--- src/rtl/c8_dncnt_if.sv ---
// c8_dncnt control/data bundle.
// master drives load/count controls; slave returns count state.
interface c8_dncnt_if #(
  parameter int WIDTH = 8
);
  logic             clr;
  logic             load_en;
  logic             src_sel;
  logic [WIDTH-1:0] data_a;
  logic [WIDTH-1:0] data_b;
  logic             cnt_en;
  logic             auto_rld;
  logic             inv_sel;
  logic [WIDTH-1:0] cnt_q;
  logic [WIDTH-1:0] rld_q;
  logic             zero;
  logic             borrow;
  logic             done;
  logic [WIDTH-1:0] rd_q;

  modport master (
    output clr, load_en, src_sel,
    output data_a, data_b,
    output cnt_en, auto_rld, inv_sel,
    input  cnt_q, rld_q, zero,
    input  borrow, done, rd_q
  );

  modport slave (
    input  clr, load_en, src_sel,
    input  data_a, data_b,
    input  cnt_en, auto_rld, inv_sel,
    output cnt_q, rld_q, zero,
    output borrow, done, rd_q
  );
endinterface

--- src/rtl/c8_dncnt.sv ---
// Registered loadable down-counter with
// borrow/expiry reporting and optional auto-reload.
module c8_dncnt #(
  parameter int WIDTH = 8
) (
  input logic        clk,
  input logic        rst,
  c8_dncnt_if.slave  bus
);
  typedef enum logic [1:0] {
    IDLE    = 2'd0,
    COUNT   = 2'd1,
    EXPIRED = 2'd2
  } state_e;

  state_e           state_q, state_d;
  logic [WIDTH-1:0] cnt_q, cnt_d;
  logic [WIDTH-1:0] rld_q, rld_d;
  logic             borrow_q, borrow_d;
  logic [WIDTH-1:0] ld_val;

  assign ld_val = bus.src_sel ? bus.data_a
                              : bus.data_b;

  always_ff @(posedge clk or posedge rst) begin
    if (rst) begin
      state_q  <= IDLE;
      cnt_q    <= '0;
      rld_q    <= '0;
      borrow_q <= 1'b0;
    end else begin
      state_q  <= state_d;
      cnt_q    <= cnt_d;
      rld_q    <= rld_d;
      borrow_q <= borrow_d;
    end
  end

  always_comb begin
    state_d  = state_q;
    cnt_d    = cnt_q;
    rld_d    = rld_q;
    borrow_d = 1'b0;
    if (bus.clr) begin
      cnt_d   = '0;
      state_d = IDLE;
    end else if (bus.load_en) begin
      cnt_d   = ld_val;
      rld_d   = ld_val;
      state_d = COUNT;
    end else begin
      case (state_q)
        IDLE:    state_d = IDLE;
        EXPIRED: state_d = EXPIRED;
        COUNT: begin
          if (bus.cnt_en) begin
            if (cnt_q != '0) begin
              cnt_d = cnt_q - WIDTH'(1);
            end else begin
              // expiry replaces the 0 -> all-ones wrap
              borrow_d = 1'b1;
              if (bus.auto_rld) cnt_d = rld_q;
              else state_d = EXPIRED;
            end
          end
        end
        default: state_d = IDLE;
      endcase
    end
  end

  assign bus.cnt_q  = cnt_q;
  assign bus.rld_q  = rld_q;
  assign bus.zero   = (cnt_q == '0);
  assign bus.borrow = borrow_q;
  assign bus.done   = (state_q == EXPIRED);
  assign bus.rd_q   = bus.inv_sel ? ~cnt_q
                                  : ~rld_q;
endmodule

--- src/flat_wrapper.sv ---
// flat-port wrapper written by rule: the top's interface ports become plain ports
module c8_dncnt_flat 
#(
  parameter int WIDTH = 8
)
  (clk, rst, bus_clr, bus_load_en, bus_src_sel, bus_data_a, bus_data_b, bus_cnt_en, bus_auto_rld, bus_inv_sel, bus_cnt_q, bus_rld_q, bus_zero, bus_borrow, bus_done, bus_rd_q);
  c8_dncnt_if #(.WIDTH(WIDTH)) bus_i ();
  input logic clk;
  input logic rst;
  input wire logic [$bits(bus_i.clr)-1:0] bus_clr;
  input wire logic [$bits(bus_i.load_en)-1:0] bus_load_en;
  input wire logic [$bits(bus_i.src_sel)-1:0] bus_src_sel;
  input wire logic [$bits(bus_i.data_a)-1:0] bus_data_a;
  input wire logic [$bits(bus_i.data_b)-1:0] bus_data_b;
  input wire logic [$bits(bus_i.cnt_en)-1:0] bus_cnt_en;
  input wire logic [$bits(bus_i.auto_rld)-1:0] bus_auto_rld;
  input wire logic [$bits(bus_i.inv_sel)-1:0] bus_inv_sel;
  output wire logic [$bits(bus_i.cnt_q)-1:0] bus_cnt_q;
  output wire logic [$bits(bus_i.rld_q)-1:0] bus_rld_q;
  output wire logic [$bits(bus_i.zero)-1:0] bus_zero;
  output wire logic [$bits(bus_i.borrow)-1:0] bus_borrow;
  output wire logic [$bits(bus_i.done)-1:0] bus_done;
  output wire logic [$bits(bus_i.rd_q)-1:0] bus_rd_q;
  assign bus_i.clr = bus_clr;
  assign bus_i.load_en = bus_load_en;
  assign bus_i.src_sel = bus_src_sel;
  assign bus_i.data_a = bus_data_a;
  assign bus_i.data_b = bus_data_b;
  assign bus_i.cnt_en = bus_cnt_en;
  assign bus_i.auto_rld = bus_auto_rld;
  assign bus_i.inv_sel = bus_inv_sel;
  assign bus_cnt_q = bus_i.cnt_q;
  assign bus_rld_q = bus_i.rld_q;
  assign bus_zero = bus_i.zero;
  assign bus_borrow = bus_i.borrow;
  assign bus_done = bus_i.done;
  assign bus_rd_q = bus_i.rd_q;
  c8_dncnt #(.WIDTH(WIDTH)) u_core (.clk(clk), .rst(rst), .bus(bus_i));
endmodule
--- config.mk ---
export PLATFORM = asap7
export DESIGN_NAME = c8_dncnt_flat
export DESIGN_NICKNAME = d
export VERILOG_FILES = /design/src/rtl/c8_dncnt_if.sv /design/src/rtl/c8_dncnt.sv /design/src/flat_wrapper.sv
export SDC_FILE = /design/constraint.sdc
export NUM_CORES = 1
export LEC_CHECK = 0
export CAP_MARGIN = 5
export CORE_MARGIN = 1
export CORE_UTILIZATION = 67
export CORNER = TC
export DETAILED_ROUTE_END_ITERATION = 16
export DONT_BUFFER_PORTS = 1
export PLACE_DENSITY = 0.91
export SETUP_SLACK_MARGIN = 10.0
export SKIP_CTS_REPAIR_TIMING = 1
export SYNTH_ARGS = -nofsm -noshare
export SYNTH_HDL_FRONTEND = slang
export SYNTH_SLANG_ARGS = --single-unit
--- constraint.sdc ---
# times in ps, capacitances in fF
create_clock -name clk -period 420 [get_ports clk]
set_input_delay 0 -clock clk [delete_from_list [all_inputs] [get_ports clk]]
set_output_delay 0 -clock clk [all_outputs]
set_load 2 [all_outputs]
==> flow_metrics.tcl, run 1 <==
set metrics [dict create \
    tightest_slew_ps 107 \
    ys_top_cells_by_count "INVx1 (25), AO21x1 (24), AND2x2 (19), DFFASRHQNx1 (19), OA21x2 (15)" \
    wire_per_inst_um 2.09 \
    synth_seq_cells 19 \
    htree_levels 1 \
    cts-buffers-inserted 3 \
    max_cap_viol_count 0 \
    worstSetupStartpointType "flop" \
    syn2layout_area_growth_pct 17.4 \
    nets 231 \
    relSlewSlack_pct 66.6 \
    worst_r2r_endpoint "u_core.bus.cnt_q[7]" \
    final_antenna_net_count 0 \
    whs_ps -1.10 \
    synth.top_cell.area_share_pct 34.5 \
    r2r_start "u_core.bus.cnt_q[0]" \
    grt_pass1_wl_um 697 \
    synth_warnings 1 \
    yosysMostFrequentCell "INVx1" \
    grt_max_degree 20 \
    synth_flop_cell "DFFASRHQNx1" \
    worstSetupPathType "reg -> reg" \
    final.period_utilization_pct 66.0 \
    die_w_um 7.58 \
    crit_path_end_kind "flop" \
    synthTopCellsByArea "DFFASRHQNx1 (34%), AO21x1 (10%), AND2x2 (8.0%)" \
    routed_wl_um 513 \
    syn_area_um2 20.9 \
    timing.fmax_mhz 3610 \
    synthCells 161 \
    insertedDiodeCount 0 \
    drt_first_iter_violations 29 \
    die_area_um2 57.5 \
    grt_setup_unrepaired "false" \
    violations "hold timing" \
    cts_tree "done" \
    numPortBuffers 0 \
    clk_pin_slew_ps 33 \
    cts_root_buf "BUFx2" \
    grtUsageTotal_pct 9.36 \
    yosys.cell_types.count 28 \
    r2r_setup_slack_ps 143 \
    gp_congestion 0.505 \
    p_per_area_mw_per_mm2 6340 \
    finClkSkew_ps 3.68 \
    cts_sinks 19 \
    ys_seq_area_share_pct 34.5 \
    ff_latch_area_um2 7.20 \
    nFillCells 120 \
    fin_setup_tns_ps 0 \
    synthArstFlopShare_pct 100 \
    p_leak_nw 16.2 \
    multi_input_area_um2 11.6 \
    finish.utilization_pct 82.5 \
    dr.pass1.iters 2 \
    worstPathMaxFanout 11 \
    vias 1809 \
    die_h_um 7.58 \
    num_io_pins 51 \
    crit_required_ps 450 \
    grt_pass1_vias 1536 \
    dp_hpwl_um 354 \
    fin_crit_ps 277 \
    vias_per_cell 7.35 \
    synth_area_per_cell_um2 0.130 \
    setup_viol 0 \
    synth_largest_area_cell "DFFASRHQNx1" \
    drc 0 \
    core_area_um2 29.7 \
    ir_worst_vdd_uv 4170 \
    run_status "finished, violations left" \
    worst_hold_path_type "in -> async" \
    rows 20 \
    drive_gt1_share_pct 41.3 \
    worstPathArrival_ps 307 \
    start_util_pct 70.2 \
    gr-total-overflow 0 \
    slew_violations 0 \
    reg2regPathDepth 4 \
    max-clock-path-buffers 2 \
    final_hold_viol_count 9 \
    clock_latency_ps 47 \
]
## power by group
part / internal (mW) / leakage, nW / switching [mW]
registers: 0.0492 / 3.21 / 0.00966
logic: 0.0337 / 12.7 / 0.0367
clock network: 0.00973 / 0.273 / 0.0166
## how the worst max path moves through the flow
stage	slack, ps	start	endpoint	cells past startpoint
2_1_floorplan	174	u_core.bus.cnt_q[1]	u_core.state_q[1]	5
3_3_place_gp	156	u_core.bus.cnt_q[0]	u_core.bus.cnt_q[7]	4
3_5_place_dp	150	u_core.bus.cnt_q[0]	u_core.bus.cnt_q[7]	4
4_1_cts	148	u_core.bus.cnt_q[0]	u_core.bus.cnt_q[7]	4
5_1_grt	140	u_core.bus.cnt_q[0]	u_core.bus.cnt_q[0]	4
6_report	143	u_core.bus.cnt_q[0]	u_core.bus.cnt_q[7]	4
## per-stage QoR
stage                     std cells  worst slack [ps]  cell area (um^2)  power [mW]
after CTS                       215               148              22.3       0.146
final                           246               143              24.5       0.156
after global routing            246               140              24.5       0.160
after global placement          211               156              22.0       0.120
after floorplan                 179               174              21.7       0.120
after detailed placement        211               150              22.0       0.121
## layout make-up
class	count	area share, %
Timing Repair Buffer	31	9.21
Tap cell	40	4.75
Clock buffer	4	1.19
Inverter	26	4.69
Tie cell	19	3.39
Sequential cell	19	29.4
Multi-Input combinational cell	107	47.4
## cell usage in the layout, fill, tap and decap left out, types with 2 or more instances in the layout
| cell | synthesis | routed |
|---|---|---|
| AND2x2 | 19 | 19 |
| AND3x1 | 7 | 7 |
| AND4x1 | 2 | 2 |
| AO211x2 | 3 | 3 |
| AO21x1 | 24 | 24 |
| AO21x2 | 3 | 3 |
| AO32x1 | 11 | 11 |
| BUFx2 | 5 | 35 |
| DFFASRHQNx1 | 19 | 19 |
| INVx1 | 25 | 25 |
| NAND2x1 | 4 | 4 |
| NAND3x1 | 6 | 6 |
| OA211x2 | 2 | 2 |
| OA21x2 | 15 | 15 |
| TIEHIx1 | 1 | 19 |
| XNOR2x2 | 3 | 3 |
## logic make-up (layout without fill, tap and decap cells)
family	after synthesis	count (layout)	share of synthesized area (%)
buffers and inverters	34	61	9.63
AND/OR/NAND/NOR	45	45	23.4
AO/OA/AOI/OAI	59	59	30.0
XOR/XNOR	3	3	2.30
other	1	19	0.209
flip-flops	19	19	34.5
## flip-flops by register name, indices dropped and copies added (netlist names)
signal and flops:
u_core.state_q 2, u_core.bus.cnt_q 8, u_core.bus.borrow 1, u_core.bus.rld_q 8
## worst max-delay path, cell delays in order, from the launching register on
cell,delay [ps]
DFFASRHQNx1,91
AND5x2,77
AND2x2,37
AO32x1,26
AO32x1,26
## per-layer routing
layer	wire [um]	track usage (%)	share of wire (%)	vias up
M1	-	-	-	627
M2	139	18.2	27	943
M3	267	19.9	52	196
M4	71	3.21	14	43
M5	34	4.51	6.6	0
M6	0	0	0	0
M7	0	0	0	-
Power figures use the tool's default switching activity.
==> run 2, diff against run 1 <==
Settings changed: ABC_AREA set to 1, CORE_ASPECT_RATIO set to 2, CORE_UTILIZATION 67 to 62, PLACE_DENSITY 0.91 to 0.85.
Clock period 420 ps to 290 ps, I/O delays scaled along.
==> run 2 against run 1 <==
  * The run still ends with hold timing unresolved
  * Clock skew up 0.52 ps
  * Sequential share of layout area is 0.23 points higher
  * Clock power rose by 46%
  * Clock-buffer cell count stayed put
  * Non-clock buffer count shrank 10
  * Highest routed layer unchanged
==> flow_metrics.tcl, run 2 <==
set metrics [dict create \
    die_area_um2 61.2 \
    synth_warnings 1 \
    drt_first_iter_violations 18 \
    synth.top_cell.area_share_pct 35.3 \
    die_w_um 6.05 \
    violations "hold timing" \
    final_hold_viol_count 1 \
    die_h_um 10.1 \
    core_area_um2 31.3 \
    relSlewSlack_pct 74.0 \
    clk_pin_slew_ps 34 \
    crit_path_end_kind "flop" \
    worst_hold_path_type "in -> async" \
    setup_viol 0 \
    cts_sinks 19 \
    start_util_pct 65.1 \
    worstPathMaxFanout 8 \
    synth_comb_area_leader "simple AND/OR/NAND/NOR gates" \
    rows 29 \
    grt_pass1_wl_um 693 \
    yosys.cell_types.count 20 \
    num_io_pins 51 \
    cts_root_buf "BUFx2" \
    max_cap_viol_count 0 \
    ys_top_cells_by_count "INVx1 (28), AO21x1 (25), AND2x2 (20)" \
    vias_per_cell 5.91 \
    synth_largest_area_cell "DFFASRHQNx1" \
    grt_setup_unrepaired "false" \
    drc 0 \
    synthArstFlopShare_pct 100 \
    reg.largest.list "u_core.bus.cnt_q: 8 flops, u_core.bus.rld_q: 8 flops, u_core.state_q: 2 flops" \
    final_antenna_net_count 0 \
    ys_seq_area_share_pct 35.3 \
    routed_wl_um 441 \
    synthTopCellsByArea "DFFASRHQNx1 (35%), AO21x1 (11%), OAI21x1 (9.2%)" \
    cts_tree "done" \
    gp_congestion 0.544 \
    vias 1555 \
    p_per_area_mw_per_mm2 8870 \
    fin_crit_ps 262 \
    nets 230 \
    layout_commonest_cell "INVx1" \
    worstPathArrival_ps 306 \
    grtUsageTotal_pct 9.09 \
    whs_ps -0.151 \
    finClkSkew_ps 4.19 \
    insertedDiodeCount 0 \
    total_power_mw 0.216 \
    grt_max_degree 20 \
    grt_pass1_vias 1534 \
    htree_levels 1 \
    run_status "finished, violations left" \
    ir_worst_vdd_uv 3640 \
    dp_hpwl_um 346 \
    nFillCells 186 \
    crit_required_ps 334 \
    synth_flop_cell "DFFASRHQNx1" \
    dr.pass1.iters 4 \
    wire_per_inst_um 1.68 \
    synth_area_per_cell_um2 0.123 \
    final_cell_mix "INVx1 (28), AO21x1 (25), BUFx2 (23), AND2x2 (20)" \
    synth-simple-area-share_pct 28.2 \
    p_leak_nw 15.8 \
    fin_setup_tns_ps 0 \
    timing.fmax_mhz 3810 \
    worstSetupStartpointType "flop" \
    syn_area_um2 20.4 \
    slew_violations 0 \
    synth-compound-area-share_pct 27.7 \
    yosysMostFrequentCell "INVx1" \
    tightest_slew_ps 83.2 \
    cts-buffers-inserted 3 \
    final.period_utilization_pct 90.5 \
    synthCells 166 \
    worstSetupPathType "reg -> reg" \
    synthXorXnorAreaFrac_pct 0.787 \
    max-clock-path-buffers 2 \
    drive_gt1_share_pct 25.9 \
    syn2layout_area_growth_pct 19.5 \
    yosys.area_share.adder_pct 0 \
    numPortBuffers 0 \
    synth_seq_cells 19 \
    clock_latency_ps 47 \
    gr-total-overflow 0 \
]
run 2: final cells by class:
cell class,instances,area [um^2],share of cell area [%]
tie cells,19,0.831,3.41
well taps,58,1.69,6.95
inverters,28,1.22,5.03
repair buffers,21,1.56,6.41
clock buffers,4,0.292,1.20
multi-input cells,114,11.5,47.4
flip-flops and latches,19,7.20,29.6
run 2: worst max-delay path, cell delays in order, from the launching register on:
cell and delay, ps:
DFFASRHQNx1 88, NAND2x2 34, NOR2x2 27, NAND2x2 22, OAI21x1 15, BUFx3 33, NAND3x1 22, OAI21x1 14
run 2: worst paths after layout:
kind,start,to,slack [ps],depth (start not counted)
setup reg to reg,u_core.bus.cnt_q[0],u_core.bus.cnt_q[3],28,7
hold reg to reg,u_core.bus.rld_q[1],u_core.bus.rld_q[1],72,2
hold / removal,rst,u_core.state_q[1],-0.2,4
min in group clk,bus_load_en,u_core.bus.cnt_q[1],1,4
max in group asynchronous,rst,u_core.bus.rld_q[6],265,4
setup / recovery,u_core.bus.cnt_q[0],u_core.bus.cnt_q[3],28,7
run 2: where the power goes:
| part | internal [mW] | total [mW] | switching [mW] |
|---|---|---|---|
| clock network | 0.0141 | 0.0384 | 0.0243 |
| registers | 0.0681 | 0.0784 | 0.0103 |
| logic | 0.0353 | 0.0991 | 0.0638 |
| total | 0.117 | 0.216 | 0.0985 |
run 2: metrics by stage:
step / instance area (um^2) / hold slack, ps / util, % / setup WS, ps / cells
2_1_floorplan: 21.2 / 7.73 / - / 30.5 / 184
3_3_place_gp: 22.7 / 9.91 / 72.5 / 40.3 / 240
3_5_place_dp: 22.7 / 9.52 / 72.5 / 34.2 / 240
4_1_cts: 23.0 / -46.6 / 73.4 / 28.5 / 244
5_1_grt: 24.3 / 2.02 / 77.8 / 18.0 / 263
6_report: 24.3 / -0.151 / 77.8 / 27.7 / 263
run 2: cell families (layout without fill, tap and decap cells):
family	count (synthesis)	in the layout
AOI/OAI and AO/OA	55	55
xor gates and xnor gates	1	1
buffers and inverters	32	53
DFF	19	19
other	1	19
and+or+nand+nor	58	58
run 2: per-layer routing:
metal  wire length (um)  track usage, %
M4                   50            3.72
M2                  115            14.7
M6                    0               0
M5                   25            3.46
M3                  249            21.7
M7                    0               0
